--- config.mk ---
export PLATFORM = asap7
export DESIGN_NAME = psm_decoder
export DESIGN_NICKNAME = d
export VERILOG_FILES = /design/src/rtl/psm_pkg.sv /design/src/rtl/sync_edge_detect.sv /design/src/rtl/psm_decoder.sv
export SDC_FILE = /design/constraint.sdc
export NUM_CORES = 1
export LEC_CHECK = 0
export BUFFER_PORTS_ARGS = -buffer_cell BUFx3_ASAP7_75t_R
export CAP_MARGIN = 40
export CORE_UTILIZATION = 64
export CORNER = BC
export CTS_CLUSTER_DIAMETER = 25
export DETAILED_ROUTE_END_ITERATION = 12
export GPL_ROUTABILITY_DRIVEN = 0
export PLACE_DENSITY = 0.82
export SLEW_MARGIN = 20
export SYNTH_ARGS = -nofsm -noshare
export SYNTH_HDL_FRONTEND = slang
export SYNTH_SLANG_ARGS = --single-unit
export TNS_END_PERCENT = 100
--- constraint.sdc ---
# times in ps, capacitances in fF
create_clock -name clk -period 432 [get_ports clk]
set_input_delay 86.4 -clock clk [delete_from_list [all_inputs] [get_ports clk]]
set_output_delay 86.4 -clock clk [all_outputs]
set_load 5 [all_outputs]
--- src/rtl/psm_pkg.sv ---
`default_nettype none
// ============================================================================
// Module      : psm_pkg
// Description : Shared definitions for the PSM (pulse-skipping modulation)
//               generator/decoder pair: decoder state type, default
//               resolution and skip limit, and the period helper.
// Revision    : 1.0 - initial release
// ============================================================================
package psm_pkg;

    // Defaults shared with the open-loop PSM generator
    localparam int unsigned c_DEF_RESOLUTION = 8;
    localparam int unsigned c_DEF_SKIP_MAX   = 15;

    // Decoder state
    typedef enum logic [1:0] {
        IDLE = 2'd0,
        HIGH = 2'd1,
        LOW  = 2'd2
    } psm_state_t;

    // PWM period in clk cycles for a given resolution
    function automatic int unsigned period(input int unsigned resolution);
        return 32'd1 << resolution;
    endfunction

endpackage
`default_nettype wire

--- src/rtl/sync_edge_detect.sv ---
`default_nettype none
// ============================================================================
// Module      : sync_edge_detect
// Description : Two-flop synchronizer for an asynchronous input followed by a
//               delay flop, producing single-cycle rise and fall strobes.
// Ports       : clk    - system clock
//               rst    - asynchronous active-high reset
//               i_din  - asynchronous input
//               o_rise - synchronized level went 0 -> 1 this cycle
//               o_fall - synchronized level went 1 -> 0 this cycle
// Revision    : 1.0 - initial release
// ============================================================================
module sync_edge_detect (
    input  logic clk,
    input  logic rst,
    input  logic i_din,
    output logic o_rise,
    output logic o_fall
);

    logic r_meta;   // first synchronizer stage, may go metastable
    logic r_s_q;    // synchronized level
    logic r_s_d;    // synchronized level delayed by one cycle

    always_ff @(posedge clk or posedge rst) begin
        if (rst) begin
            r_meta <= 1'b0;
            r_s_q  <= 1'b0;
            r_s_d  <= 1'b0;
        end else begin
            r_meta <= i_din;
            r_s_q  <= r_meta;
            r_s_d  <= r_s_q;
        end
    end

    assign o_rise =  r_s_q & ~r_s_d;
    assign o_fall = ~r_s_q &  r_s_d;

endmodule
`default_nettype wire

--- src/rtl/psm_decoder.sv ---
`default_nettype none
// ============================================================================
// Module      : psm_decoder
// Description : Receive-side PSM decoder. For every received pulse reports
//               the previous pulse width, the number of empty PWM period
//               boundaries before the current rising edge, and whether that
//               edge landed on a period boundary. Flags loss of signal and
//               stuck-high input.
// Ports       : clk       - system clock
//               rst       - asynchronous active-high reset
//               psm_in    - PSM waveform (may be asynchronous to clk)
//               valid_o   - one-cycle strobe qualifying duty/skip/aligned
//               duty_o    - high time of previous pulse (clk cycles)
//               skip_o    - empty boundaries between previous pulse and edge
//               aligned_o - current rising edge fell on a period boundary
//               lost_o    - level: loss of signal or stuck-high detected
// Revision    : 1.0 - initial release
// ============================================================================
module psm_decoder
    import psm_pkg::*;
#(
    parameter int unsigned RESOLUTION = c_DEF_RESOLUTION,
    parameter int unsigned SKIP_MAX   = c_DEF_SKIP_MAX,
    localparam int unsigned SKIP_W    = $clog2(SKIP_MAX + 1)
) (
    input  logic                  clk,
    input  logic                  rst,
    input  logic                  psm_in,
    output logic                  valid_o,
    output logic [RESOLUTION-1:0] duty_o,
    output logic [SKIP_W-1:0]     skip_o,
    output logic                  aligned_o,
    output logic                  lost_o
);

    localparam logic [RESOLUTION-1:0] c_CNT_ONE  = RESOLUTION'(1);
    localparam logic [SKIP_W-1:0]     c_SKIP_MAX = SKIP_W'(SKIP_MAX);

    logic w_rise;
    logic w_fall;
    logic w_boundary;

    psm_state_t            r_state;
    logic [RESOLUTION-1:0] r_slot_cnt;   // position within the current period
    logic [RESOLUTION-1:0] r_width_cnt;  // high time of the pulse in progress
    logic [RESOLUTION-1:0] r_duty;       // width of the last completed pulse
    logic [SKIP_W-1:0]     r_skip_acc;   // empty boundaries since last pulse

    sync_edge_detect u_sync (
        .clk    (clk),
        .rst    (rst),
        .i_din  (psm_in),
        .o_rise (w_rise),
        .o_fall (w_fall)
    );

    // The period grid is anchored to the last rising edge; slot 0 marks
    // a boundary. Meaningless while idle, so it is masked there.
    assign w_boundary = (r_slot_cnt == '0) && (r_state != IDLE);

    always_ff @(posedge clk or posedge rst) begin
        if (rst) begin
            r_state     <= IDLE;
            r_slot_cnt  <= '0;
            r_width_cnt <= '0;
            r_duty      <= '0;
            r_skip_acc  <= '0;
            valid_o     <= 1'b0;
            duty_o      <= '0;
            skip_o      <= '0;
            aligned_o   <= 1'b0;
            lost_o      <= 1'b0;
        end else begin
            valid_o <= 1'b0;

            // Rising edge is slot 0, so the following cycle is slot 1
            if (w_rise) begin
                r_slot_cnt <= c_CNT_ONE;
            end else begin
                r_slot_cnt <= r_slot_cnt + c_CNT_ONE;
            end

            case (r_state)
                IDLE: begin
                    // First pulse after idle has no predecessor to report
                    if (w_rise) begin
                        lost_o      <= 1'b0;
                        r_skip_acc  <= '0;
                        r_width_cnt <= c_CNT_ONE;
                        r_state     <= HIGH;
                    end
                end

                HIGH: begin
                    // Reaching a boundary while high means the pulse spans
                    // a full period; this also keeps width_cnt from wrapping.
                    if (w_boundary) begin
                        lost_o  <= 1'b1;
                        r_state <= IDLE;
                    end else if (w_fall) begin
                        r_duty  <= r_width_cnt;
                        r_state <= LOW;
                    end else begin
                        r_width_cnt <= r_width_cnt + c_CNT_ONE;
                    end
                end

                LOW: begin
                    // A rise landing on a boundary is a new pulse, not a skip
                    if (w_rise) begin
                        valid_o     <= 1'b1;
                        duty_o      <= r_duty;
                        skip_o      <= r_skip_acc;
                        aligned_o   <= (r_slot_cnt == '0);
                        r_width_cnt <= c_CNT_ONE;
                        r_skip_acc  <= '0;
                        r_state     <= HIGH;
                    end else if (w_boundary) begin
                        if (r_skip_acc == c_SKIP_MAX) begin
                            lost_o  <= 1'b1;
                            r_state <= IDLE;
                        end else begin
                            r_skip_acc <= r_skip_acc + SKIP_W'(1);
                        end
                    end
                end

                default: begin
                    r_state <= IDLE;
                end
            endcase
        end
    end

endmodule
`default_nettype wire

--- asap7_excerpts/config.mk ---
# From asap7/config.mk (excerpt)
# The design's config.mk overrides what is set with ?=.
export DONT_USE_CELLS          = *x1p*_ASAP7* *xp*_ASAP7*
export DONT_USE_CELLS          += SDF* ICG*
export MIN_ROUTING_LAYER       ?= M2
export MIN_CLK_ROUTING_LAYER   ?= M4
export MAX_ROUTING_LAYER       ?= M7
--- asap7_excerpts/tech.lef ---
# From asap7/lef/asap7_tech_1x_201209.lef (excerpt)
LAYER M1
  TYPE ROUTING ;
  DIRECTION VERTICAL ;
  PITCH 0.036 ;
  WIDTH 0.018 ;
END M1
LAYER M2
  TYPE ROUTING ;
  DIRECTION HORIZONTAL ;
  WIDTH 0.018 ;
  PITCH 0.045 0.036 ;
END M2
LAYER M3
  TYPE ROUTING ;
  DIRECTION VERTICAL ;
  PITCH 0.036 ;
  WIDTH 0.018 ;
END M3
LAYER M4
  TYPE ROUTING ;
  DIRECTION HORIZONTAL ;
  PITCH 0.048 ;
  WIDTH 0.024 ;
END M4
LAYER M5
  TYPE ROUTING ;
  DIRECTION VERTICAL ;
  PITCH 0.048 ;
  WIDTH 0.024 ;
END M5
LAYER M6
  TYPE ROUTING ;
  DIRECTION HORIZONTAL ;
  PITCH 0.064 ;
  WIDTH 0.032 ;
END M6
LAYER M7
  TYPE ROUTING ;
  DIRECTION VERTICAL ;
  PITCH 0.064 ;
  WIDTH 0.032 ;
  TYPE ROUTING ;
  DIRECTION VERTICAL ;
END M7
# From asap7/lef/asap7sc7p5t_28_R_1x_220121a.lef (excerpt)
SITE asap7sc7p5t
  CLASS CORE ;
  SIZE 0.054 BY 0.270 ;
END asap7sc7p5t
--- asap7_excerpts/setRC.tcl ---
# From asap7/setRC.tcl (excerpt)
# Resistance in kohm and capacitance in fF, per um of wire. Final timing uses extracted values instead.
set_layer_rc -layer M2 -resistance 4.62311E-02 -capacitance 1.84542E-01
set_layer_rc -layer M3 -resistance 3.63251E-02 -capacitance 1.53955E-01
set_layer_rc -layer M4 -resistance 2.03083E-02 -capacitance 1.89434E-01
set_layer_rc -layer M5 -resistance 1.93005E-02 -capacitance 1.71593E-01
set_layer_rc -layer M6 -resistance 1.18619E-02 -capacitance 1.76146E-01
set_layer_rc -layer M7 -resistance 1.25311E-02 -capacitance 1.47030E-01
set_wire_rc -signal -resistance 3.23151E-02 -capacitance 1.73323E-01
set_wire_rc -clock -resistance 5.13971E-02 -capacitance 1.44549E-01
--- asap7_excerpts/cells.lib ---
/* Parts of the Liberty data used for synthesis and timing (excerpt, values as in the source).
   Cells: for some kinds of gate, the type with the most instances after synthesis (run 1). Some
   cells of the worst setup path after layout (run 1) are included. Some of that path's arcs have
   their delay table, in full. Further tables are examples, with their first few index points only.
   Units and nominal conditions, the same in each file, are given once. Everything else is left out.
   */
/* asap7/lib/NLDM/asap7sc7p5t_INVBUF_RVT_FF_nldm_220122.lib.gz */
library (asap7sc7p5t_INVBUF_RVT_FF_nldm_211120) {
  delay_model : table_lookup;
  capacitive_load_unit (1,ff);
  leakage_power_unit : "1pW";
  time_unit : "1ps";
  voltage_unit : "1V";
  nom_temperature : 0;
  nom_voltage : 0.77;
  operating_conditions (PVT_0P77V_0C) {
    process : 1;
    temperature : 0;
    voltage : 0.77;
  }
  lu_table_template (delay_template_7x7_x1) {
    variable_1 : input_net_transition;
    variable_2 : total_output_net_capacitance;
  }
  cell (BUFx3_ASAP7_75t_R) {
    area : 0.08748;
    pin (Y) {
      direction : output;
      function : "A";
      timing () {
        related_pin : "A";
        timing_sense : positive_unate;
        timing_type : combinational;
        cell_rise (delay_template_7x7_x1) {
          index_1 ("5, 10, 20, 40, 80, 160, 320");
          index_2 ("1.44, 2.88, 5.76, 11.52, 23.04, 46.08, 92.16");
          values ( \
            "11.5991, 13.2707, 16.1685, 21.4832, 31.7658, 52.1587, 92.8633", \
            "13.1278, 14.7776, 17.6644, 22.9715, 33.2555, 53.6453, 94.3518", \
            "15.8255, 17.495, 20.3944, 25.6585, 35.9459, 56.3511, 97.0527", \
            "19.397, 21.1285, 24.0605, 29.4169, 39.6587, 60.0748, 100.767", \
            "24.01, 25.8579, 28.8689, 34.2457, 44.549, 64.9698, 105.804", \
            "29.7434, 31.8028, 35.0564, 40.4207, 50.6544, 71.1613, 111.883", \
            "36.184, 38.5544, 42.1955, 48.0169, 58.3653, 78.6883, 119.356" \
          );
        }
      }
    }
    pin (A) {
      direction : input;
      capacitance : 0.693513;
    }
  }
  cell (INVx1_ASAP7_75t_R) {
    area : 0.04374;
    leakage_power () {
      value : 32.6162;
    }
    pin (Y) {
      direction : output;
      function : "!A";
      timing () {
        related_pin : "A";
        timing_sense : negative_unate;
        timing_type : combinational;
        cell_rise (delay_template_7x7_x1) {
          index_1 ("5, 10, 20, 40, 80, 160, 320");
          index_2 ("0.72, 1.44, 2.88, 5.76, 11.52, 23.04, 46.08");
          values ( \
            "5.14806, 7.10554, 10.9386, 18.4988, 33.611, 63.8098, 124.057", \
            "6.61307, 8.77241, 12.5882, 20.1878, 35.2695, 65.3812, 125.717", \
            "8.68634, 11.5546, 16.0743, 23.6779, 38.7117, 68.7532, 129.057", \
            "11.5826, 15.3862, 21.4407, 30.6086, 45.8807, 76.0423, 136.01", \
            "15.5679, 20.7902, 28.861, 41.2033, 59.6935, 89.9615, 149.886", \
            "21.3729, 28.3053, 39.0587, 55.8996, 80.5968, 117.616, 178.899", \
            "30.1036, 39.2435, 53.6985, 75.924, 109.691, 159.007, 233.942" \
          );
        }
      }
    }
    pin (A) {
      direction : input;
      capacitance : 0.683716;
    }
  }
}
/* asap7/lib/NLDM/asap7sc7p5t_SIMPLE_RVT_FF_nldm_211120.lib.gz */
library (asap7sc7p5t_SIMPLE_RVT_FF_nldm_250407) {
  cell (NAND2x1_ASAP7_75t_R) {
    area : 0.08748;
    cell_leakage_power : 73.0228;
    leakage_power () {
      value : 73.0228;
    }
    pin (Y) {
      direction : output;
      function : "(!A) + (!B)";
    }
    pin (A) {
      direction : input;
      capacitance : 1.07898;
    }
    pin (B) {
      direction : input;
      capacitance : 1.08055;
    }
  }
}
/* asap7/lib/NLDM/asap7sc7p5t_SEQ_RVT_FF_nldm_220123.lib */
library (asap7sc7p5t_SEQ_RVT_FF_nldm_220123) {
  lu_table_template (delay_template_7x7) {
    variable_1 : input_net_transition;
    variable_2 : total_output_net_capacitance;
  }
  power_lut_template (passive_power_template_7x1) {
    variable_1 : input_transition_time;
  }
  cell (DFFASRHQNx1_ASAP7_75t_R) {
    area : 0.37908;
    leakage_power () {
      value : 190.671;
    }
    pin (QN) {
      direction : output;
      function : "IQN";
      timing () {
        related_pin : "CLK";
        timing_sense : non_unate;
        timing_type : rising_edge;
        cell_fall (delay_template_7x7) {
          index_1 ("5, 10, 20, 40, 80, 160, 320");
          index_2 ("0.72, 1.44, 2.88, 5.76, 11.52, 23.04, 46.08");
          values ( \
            "36.5224, 40.4407, 46.7566, 56.3899, 71.9257, 99.6584, 153.253", \
            "38.0546, 41.9779, 48.2945, 57.9249, 73.4601, 101.169, 154.744", \
            "40.8568, 44.7739, 51.0991, 60.73, 76.2625, 103.966, 157.508", \
            "45.0069, 48.9207, 55.2367, 64.8754, 80.4174, 108.155, 161.747", \
            "50.5199, 54.4289, 60.7485, 70.3828, 85.9414, 113.695, 167.257", \
            "57.7569, 61.6462, 67.9493, 77.5765, 93.1119, 120.851, 174.49", \
            "66.8251, 70.6945, 76.9778, 86.5942, 102.135, 129.85, 183.41" \
          );
        }
      }
    }
    pin (CLK) {
      direction : input;
      capacitance : 0.503152;
      internal_power () {
        when : "(!D * !RESETN * !SETN * !QN)";
        rise_power (passive_power_template_7x1) {
          index_1 ("5, 10, 20");
          values ( \
            "0.3345, 0.32966, 0.324972" \
          );
        }
      }
    }
    pin (D) {
      direction : input;
      capacitance : 0.623429;
    }
    pin (RESETN) {
      direction : input;
      capacitance : 0.802909;
    }
    pin (SETN) {
      direction : input;
      capacitance : 1.16446;
    }
    ff (IQN,IQNN) {
      clear : "!SETN";
      clocked_on : "CLK";
      next_state : "!D";
      preset : "!RESETN";
    }
  }
}
* Word-level counts from Yosys, hierarchy flattened *
Cells that the tools add are included.
Widths: inputs -> output; s select.

storage, ports and cells
  bits in registers = 48
  logic and storage cells = 75

cells by class
  mux-type cells = 25
  reductions and logical operators = 14
  equality and inequality tests = 15
  bitwise operators = 5
  add/subtract/negate cells = 3

operators by type and width
  kind                 count
  $mux 8               4
  $add 8x1->8 const B  2
  $mux 4               4
  $pmux 8 s2           1
  $mux 2               6
  $ne 2x2->1 const B   6
  $ne 3x2->1 const B   4
  $reduce_and 4->1     3
  $logic_not 8->1      1
  $pmux 4 s2           1
  $mux 1               7
  $pmux 2 s3           1
  $reduce_and 6->1     1
  $reduce_bool 2->1    3
  $add 4x1->4 const B  1
  $eq 4x4->1 const B   1
  $ne 2x1->1 const B   2
  $not 1->1            3
  $pmux 1 s3           1
  $reduce_and 3->1     1
  $reduce_bool 3->1    1
  $and 1x1->1          2
  $eq 2x1->1 const B   1
  $eq 2x2->1 const B   1
  other kinds (4)      4

* Longest topological paths before layout *
Gate-level depths: netlist (run 1).

  depth after elaboration = 5
  depth in mapped cells = 7
  mapped depth without buffers = 6

* Modules after synthesis *
From an unflattened synthesis (run 1), not the netlist that was laid out.

second synthesis, totals
  cell total of the unflattened synthesis = 208
  area total of the unflattened synthesis = 32.790 µm²

modules (own cells, without submodules)
  module            area each (µm²)  cells each  sequential area each (µm²)  instances
  psm_decoder       31.201           199         17.059                      1
  sync_edge_detect  1.589            9           1.137                       1

* Least setup slack after synthesis (run 1) *
No wires, ideal clock.

  path type = register -> register
  start point = register r_slot_cnt[0]
  end point = register r_slot_cnt[7]
  path buffers = 0
  path slack = 244.0 ps
  setup time = 14.7 ps
  cell stages (with the launch flop) = 6
  arrival time = 173.3 ps
  period minus slack after synthesis = 188.0 ps
  required time = 417.3 ps
  cells stage by stage = DFFASRHQNx1 OR4x1 OR3x1 OR2x2 XOR2x2 AND2x2

between the ends
  word-level cells in the longest chain between the ends = 2

RTL lines
  item                    line               text
  from (decl)             psm_decoder.sv:44  logic [RESOLUTION-1:0] r_slot_cnt;
  from (signal assigned)  psm_decoder.sv:78  r_slot_cnt <= c_CNT_ONE;
  from (signal assigned)  psm_decoder.sv:80  r_slot_cnt <= r_slot_cnt + c_CNT_ONE;
  $add 8x1->8             psm_decoder.sv:80
  $mux 8                  psm_decoder.sv:77  if (w_rise) begin

Every way passes these cells.
A chain may end at the register's enable or synchronous reset.

* Worst setup path in the final report (run 1) *
  start point = register lost_o
  end point = output lost_o

RTL lines
  item                    line               text
  from (decl)             psm_decoder.sv:33  output logic lost_o
  from (signal assigned)  psm_decoder.sv:72  lost_o <= 1'b0;
  from (signal assigned)  psm_decoder.sv:87  lost_o <= 1'b0;
  from (signal assigned)  psm_decoder.sv:98  lost_o <= 1'b1;

No word-level cell between the ends.

* The excerpt's cells in the synthesized netlist (run 1) *
instances and area
  library cell      count  area (µm²)
  DFFASRHQNx1       48     18.196
  INVx1             25     1.094
  NAND2x1           17     1.487
  other types (22)  113    11.387
  total             203    32.163

* Worst setup path after layout (run 1), arc by arc *
Loads are pin plus wire capacitance. Wire resistance can move a delay away from a plain table lookup.

launch
  path type = register -> output
  launch clock arrival = 41.1 ps

arc by arc
  library cell  timing arc  edge in and out  input wire delay (ps)  input transition (ps)  load capacitance (fF)  cell delay (ps)
  DFFASRHQNx1   CLK to QN   rise to fall     0.0                    34.1                   2.78                   53.4
  INVx1         A to Y      fall to rise     0.4                    26.9                   0.76                   9.9
  BUFx3         A to Y      rise to rise     0.1                    11.5                   5.31                   17.2

at the end point
  arrival time = 122.8 ps
  required time = 345.6 ps
  path slack = 222.8 ps

==> results of run 1 <==
[flip-flops by register name, summed over array words and instances (netlist names), 2 cells and up]
| signal | cells |
|---|---|
| duty_o | 8 |
| r_duty | 8 |
| r_skip_acc | 4 |
| r_slot_cnt | 8 |
| r_state | 2 |
| r_width_cnt | 8 |
| skip_o | 4 |
[stage by stage]
stage / hold WS, ps / util (%) / cell area, sq um / setup slack [ps] / total power, uW
2_1_floorplan: 30.8 / - / 34.2 / 244 / 476
3_3_place_gp: 30.9 / 77.4 / 36.7 / 234 / 520
3_5_place_dp: 31.4 / 77.7 / 36.8 / 233 / 529
4_1_cts: 32.0 / 79.0 / 37.5 / 223 / 605
5_1_grt: 33.1 / 79.0 / 37.5 / 219 / 622
6_report: 32.0 / 79.0 / 37.5 / 223 / 603
[per-layer routing]
metal  global-route usage, %  wire length (um)
M2                      16.4               162
M3                      16.4               240
M4                      2.48                42
M5                      2.06                 9
M6                         0                 0
M7                         0                 0
[final timing paths]
kind / startpoint / end / slack, ps
max in group asynchronous: rst / r_slot_cnt[5] / 332
worst min register to register: u_sync.r_meta / u_sync.r_s_q / 32
worst min-delay path: u_sync.r_meta / u_sync.r_s_q / 32
worst max register to register: r_slot_cnt[0] / r_duty[1] / 223
worst max-delay path: lost_o / lost_o / 223
min in group asynchronous: rst / duty_o[7] / 62
[cells in the mapped netlist (all sizes together)]
| cell | count |
|---|---|
| DFFASRHQN | 48 |
| OA21 | 14 |
| AND3 | 10 |
| OR3 | 9 |
| INV | 28 |
| OR4 | 4 |
| AO21 | 4 |
| TIEHI | 1 |
| NOR2 | 1 |
| BUF | 7 |
| NAND2 | 18 |
| OR2 | 7 |
| AND5 | 1 |
| AOI21 | 10 |
| OA222 | 1 |
| AND4 | 3 |
| OA211 | 7 |
| OAI21 | 9 |
| AND2 | 13 |
| OR5 | 4 |
| XOR2 | 4 |
[area by class of cell]
type,instances,area [sq um]
Clock inverter,3,0.277
Timing Repair Buffer,19,1.72
Tap cell,50,1.46
Tie cell,48,2.10
Sequential cell,48,18.2
Fill cell,239,9.93
Multi-Input combinational cell,119,12.1
Clock buffer,5,0.365
Inverter,28,1.27
[critical path, cell delays in order, from the launching register on]
cell	delay (ps)
DFFASRHQNx1	53
INVx1	10
BUFx3	17
[kinds of logic after synthesis]
family,synth area share [%]
and+or+nand+nor,20.0
xor gates and xnor gates,1.99
AOI/OAI and AO/OA,15.5
buffers and inverters,5.76
other,0.136
DFF,56.6
[power groups by stage]
| stage | Combinational [uW] | Clock (uW) | Sequential, uW |
|---|---|---|---|
| final | 246 | 79.7 | 277 |
| after detailed placement | 247 | 0 | 282 |
| after floorplan | 206 | 0 | 269 |
| after CTS | 248 | 79.5 | 277 |
| after global routing | 257 | 83.9 | 281 |
| after global placement | 239 | 0 | 281 |
==> metrics.yaml, run 1 <==
postCtsHoldBufs: 0
drcViolationCount: 0
finalCritPeriodShare_pct: 48.4
yosys.area.top_type: "DFFASRHQNx1"
vias_per_cell: 6.19
dp.cells: 312
yosysSeqAreaShare_pct: 56.6
min_path_type: "reg -> reg"
yosysWarnings: 1
maxCapViolCount: 0
synth_area_leaders: "DFFASRHQNx1, NAND2x1, OA21x2, AOI21x1, AND2x2"
synth_area_sq_um: 32.2
crit_required_ps: 346
clock_latency_ps: 43
start_kind: "flop"
io_buffers: 17
crit_path_end_kind: "output port"
layout_common_cells: "DFFASRHQNx1, TIEHIx1, INVx1"
setup_tns_ps: 0
dieArea_sq_um: 82.6
slew_viol_final: 0
grt_pass1_wl_um: 794
die_h_um: 9.09
cts_tree: "built"
wl_per_cell_um: 1.42
ys_ff_latch: 48
intPower_uw: 363
p_sw_uw: 240
combPwrFrac_pct: 40.8
power_frac_clock_pct: 13.2
max_freq_mhz: 4780
core-area_sq_um: 47.4
critical_path_class: "reg -> out"
syn_area_per_cell_sq_um: 0.158
routed_wl_um: 454
io_pins: 18
rsz0062_at_grt: "false"
drive_above_1_share_pct: 28.9
switching_share_pct: 39.9
critPathArrivalTime_ps: 123
holdPathStages: 1
max_slew_margin_pct: 62.2
tightest_slew_ps: 121
power_leakage_uw: 0.0165
skew_ps: 5.44
nets: 272
antenna_left: 0
grt_max_degree: 49
r2r_cells: 5
clockBufferDepth: 2
min_period_ps: 209
dr.pass1.iters: 3
crit_fanout: 3
post_cts_resized: 0
instances_no_fill: 320
synth.distinct_cells: 25
root_buffer: "BUFx2"
initial_utilization_pct: 67.9
cts_sinks: 48
power_density_nw_per_um2: 16100
clk_pin_slew_ps: 35
grt_pass1_vias: 1834
track_usage_pct: 7.66
diodes: 0
setup_viol: 0
htreeDepth: 2
numCtsBuffers: 5
area_delta_synth_final_pct: 16.5
row_count: 25
hold_violations: 0
post-cts-setup-buffers: 0
yosysTopAreaCellShare_pct: 56.6
ir_drop_mv: 3.52
overflow: 0
outcome: "finished, final reports clean"
vias: 1981
drt_iter0_drc: 35
pwr-share-seq_pct: 46.0
hpwl_um: 349
syn_inst: 203
chipWidth_um: 9.09
Note: power is estimated with default switching activity, not from simulation.
==> run 2: changes to the inputs <==
Settings changed: CORE_UTILIZATION 64 to 54, PLACE_DENSITY 0.82 to 0.73.
Clock period 432 ps to 170 ps, I/O delays scaled along.
==> run 2 against run 1 <==
  * The flow now finishes with violations (negative setup slack)
  * Via count rose by 8.0%
  * Sequential share of layout area fell by 4.3 points
  * Clock-buffer cell count did not move
  * Wire length rose by 9.5%
  * Cell count rose by 13%
  * Largest power group is now combinational logic
==> metrics.yaml, run 2 (synthesis gave the netlist of run 1 again) <==
clk_pin_slew_ps: 33
layout_common_cells: "DFFASRHQNx1, TIEHIx1, BUFx3"
power_density_nw_per_um2: 40100
dp.cells: 344
track_usage_pct: 6.66
diodes: 0
grt_max_degree: 49
drive_above_1_share_pct: 38.2
grt_pass1_wl_um: 828
hpwl_um: 358
numCtsBuffers: 5
ir_drop_mv: 7.07
max_freq_mhz: 5680
critPathArrivalTime_ps: 205
p_sw_uw: 639
slowest_stage: "DFFASRHQNx1"
drcViolationCount: 0
dieArea_sq_um: 94.4
maxCapViolCount: 0
finalCritPeriodShare_pct: 104
die_h_um: 9.72
power_frac_clock_pct: 12.2
violations: "negative setup slack"
overflow: 0
hold_violations: 0
rsz0062_at_grt: "true"
tightest_slew_ps: 74.5
pwr-share-seq_pct: 40.6
crit_path_end_kind: "flop"
critical_path_class: "reg -> reg"
htreeDepth: 2
preCtsSetupSlack_ps: -1.84
instances_no_fill: 362
clockBufferDepth: 2
wl_per_cell_um: 1.37
routed_wl_um: 497
crit_fanout: 5
setup_viol: 12
vias_per_cell: 5.91
row_count: 28
min_path_type: "in -> async"
chipWidth_um: 9.72
cp_slowest_stage_delay_ps: 50
skew_ps: 5.52
wl_m4_um: 39
routedLengthm2_um: 192
switching_share_pct: 38.7
cts_sinks: 48
cts_tree: "built"
start_kind: "flop"
io_buffers: 17
min_period_ps: 176
crit_chain: "AND4x2, NAND2x2, OR4x1, XOR2x2, AND2x2"
clock_latency_ps: 44
io_pins: 18
dr.pass1.iters: 4
antenna_left: 0
combPwrFrac_pct: 47.2
core-area_sq_um: 58.0
vias: 2140
intPower_uw: 1010
outcome: "finished, violations left"
m3_length_um: 256
slew_viol_final: 0
grt_pass1_vias: 1935
crit_required_ps: 199
nets: 308
setup_slack_ps: -6.17
power_leakage_uw: 0.0207
drt_iter0_drc: 20
root_buffer: "BUFx2"
initial_utilization_pct: 55.5
max_slew_margin_pct: 76.7
area_delta_synth_final_pct: 27.9
==> run 2: layer usage <==
| metal | global-route usage, % | vias up | part of all wire (%) |
|---|---|---|---|
| M3 | 13.5 | 104 | 52 |
| M5 | 2.02 | 0 | 1.8 |
| M7 | 0 | - | 0 |
| M2 | 14.9 | 1188 | 39 |
| M4 | 2.07 | 16 | 7.8 |
| M6 | 0 | 0 | 0 |
| M1 | - | 832 | - |
==> run 2: final cells by class <==
cell class / count / area, sq um
Tie cell: 48 / 2.10
Multi-Input combinational cell: 120 / 12.4
Clock buffer: 5 / 0.365
Tap cell: 56 / 1.63
Timing Repair Buffer: 54 / 4.93
Fill cell: 303 / 16.8
Sequential cell: 48 / 18.2
Clock inverter: 3 / 0.262
Inverter: 28 / 1.28
==> run 2: power groups by stage <==
stage / registers, uW / logic (uW) / clock network, uW
after floorplan: 685 / 528 / 0
after global placement: 681 / 737 / 0
after detailed placement: 685 / 744 / 0
after CTS: 672 / 772 / 204
after global routing: 679 / 810 / 213
final: 671 / 779 / 201
==> run 2: worst max-delay path: cells and delay by family (launching register included) <==
kind                      cells  cell delay, ps
xor gates and xnor gates      1              25
DFF                           1              50
and+or+nand+nor               4              87
==> run 2: path summary, 6_finish.rpt <==
kind	startpoint	end	depth (start not counted)	slack [ps]
min in group clk	psm_in	u_sync.r_meta	3	8
max in group asynchronous	rst	u_sync.r_s_d	3	138
hold / removal	rst	skip_o[3]	3	5
setup reg to reg	r_slot_cnt[1]	r_skip_acc[0]	5	-6
setup / recovery	r_slot_cnt[1]	r_skip_acc[0]	5	-6
hold reg to reg	u_sync.r_meta	u_sync.r_s_q	1	32
==> run 2: timing repair <==
item	in CTS	in global routing
gates resized for setup	2	2
pin swaps	5	2
gates cloned	2	0
setup buffers	5	1
endpoints found under the setup margin	30	30
endpoints found under the hold margin	1	0
hold buffers	2	0
==> run 2: through the flow <==
stage	instance area [sq um]	power [uW]	utilization, %	TNS [ps]	hold WS [ps]
after floorplan	34.4	1210	-	-116	24.0
after global placement	39.5	1420	68.1	0	31.1
after detailed placement	39.5	1430	68.1	-1.99	32.6
after CTS	40.9	1650	70.5	-26.6	8.48
after global routing	41.1	1700	71.0	-123	6.85
final	41.1	1650	71.0	-25.6	5.41
==> run 3: changes to the inputs <==
Settings changed: CORE_ASPECT_RATIO set to 1.5, REMOVE_ABC_BUFFERS set to 1.
==> run 3 against run 2 <==
  * The flow still finishes with violations (negative setup slack)
  * Critical path type unchanged
  * Critical path depth is the same
  * Combinational power grew 2.8%
  * Flip-flop and latch count is the same
  * Hold slack gained 6.6 ps
  * Sequential power grew 0.6%
  * First-iteration DRC count grew 30%
  * Largest power group unchanged
  * Cell count grew 4.7%
  * Wire length grew 7.4%
  * Clock-buffer cell count grew 3
  * Clock skew shrank 1.5 ps
  * Power grew 6.2%
==> metrics.yaml, run 3 (synthesis gave the netlist of run 1 again) <==
outcome: "finished, violations left"
violations: "negative setup slack"
grt_pass1_vias: 1994
critPathArrivalTime_ps: 212
post-route-util_pct: 74.3
hpwl_um: 364
max_slew_margin_pct: 65.0
antenna_left: 0
dr.pass1.iters: 2
ir_drop_mv: 9.11
start_kind: "flop"
max_freq_mhz: 5470
maxCapViolCount: 0
chipWidth_um: 8.30
power_leakage_uw: 0.0217
routedLengthm2_um: 174
clock_latency_ps: 41
rsz0062_at_grt: "true"
diodes: 0
crit_path_end_kind: "flop"
finalCritPeriodShare_pct: 108
power_density_nw_per_um2: 41000
numCtsBuffers: 5
core-area_sq_um: 57.5
area_delta_synth_final_pct: 32.9
crit_fanout: 4
overflow: 0
grt_pass1_wl_um: 877
routed_wl_um: 534
clk_pin_slew_ps: 30
drive_above_1_share_pct: 39.2
m3_length_um: 311
root_buffer: "BUFx2"
htreeDepth: 2
drt_iter0_drc: 26
min_period_ps: 183
crit_required_ps: 199
setup_viol: 16
die_h_um: 11.5
layout_common_cells: "BUFx3, DFFASRHQNx1, TIEHIx1"
hold_violations: 0
tightest_slew_ps: 112
clockBufferDepth: 2
skew_ps: 4.01
initial_utilization_pct: 55.9
min_path_type: "in -> reg"
slew_viol_final: 0
grt_max_degree: 49
nets: 313
io_buffers: 17
final_common_cell: "BUFx3"
wl_per_cell_um: 1.41
setup_slack_ps: -13.0
io_pins: 18
vias_per_cell: 5.70
vias: 2159
wl_m4_um: 33
dieArea_sq_um: 95.1
row_count: 34
cts_sinks: 48
track_usage_pct: 7.04
cts_tree: "built"
drcViolationCount: 0
worst_hold_slack_ps: 12.0
critical_path_class: "reg -> reg"
-- run 3: final timing paths --
path,start,endpoint,slack [ps],depth (start not counted)
worst max-delay path,r_slot_cnt[2],r_slot_cnt[7],-13,5
min in group asynchronous,rst,valid_o,17,3
worst min-delay path,psm_in,u_sync.r_meta,12,3
worst min register to register,u_sync.r_meta,u_sync.r_s_q,32,1
max in group asynchronous,rst,r_slot_cnt[7],122,3
worst max register to register,r_slot_cnt[2],r_slot_cnt[7],-13,5
-- run 3: what timing repair did --
action                                  4_1_cts  5_1_grt
endpoints found under the setup margin       21       33
hold endpoints to repair                      1        0
setup buffers                                 5        2
hold buffers                                  2        0
resized for setup                             5        4
pin swaps                                    14       12
gates cloned                                  2        1
-- run 3: worst max-delay path, cell delays in order, from the launching register on --
cell and delay, ps:
DFFASRHQNx1 51, OR4x1 37, OR3x1 26, OR2x2 19, XOR2x2 23, AND2x2 14
-- run 3: cell type report --
type | count | area, sq um
multi-input combinational | 120 | 12.8
tap | 68 | 1.98
fill | 306 | 14.8
sequential | 48 | 18.2
timing repair buffer | 59 | 5.35
clock buffer | 8 | 1.01
tie | 48 | 2.10
inverter | 28 | 1.30
-- run 3: where the power goes --
group / switching (uW) / total [uW] / internal, uW / leakage [uW]
Sequential: 103 / 675 / 573 / 0.00536
Clock: 131 / 277 / 146 / 0.000826
Combinational: 403 / 801 / 398 / 0.0155
-- run 3: per-layer routing --
metal	share of wire, %	global-route usage [%]
M6	0	0
M5	2.8	2.06
M7	0	0
M4	6.2	1.99
M2	33	13.8
M3	58	16.2
-- run 3: stage by stage --
stage	setup TNS (ps)	cells	worst slack (ps)	power, uW	cell area [sq um]
floorplan	-336	243	-22.2	1190	33.6
global placement	-27.6	359	-9.59	1430	40.1
detailed placement	-42.6	359	-12.0	1440	40.1
CTS	-47.7	376	-11.9	1740	42.2
global route	-114	379	-14.4	1810	42.7
finish	-80.4	379	-13.0	1750	42.7
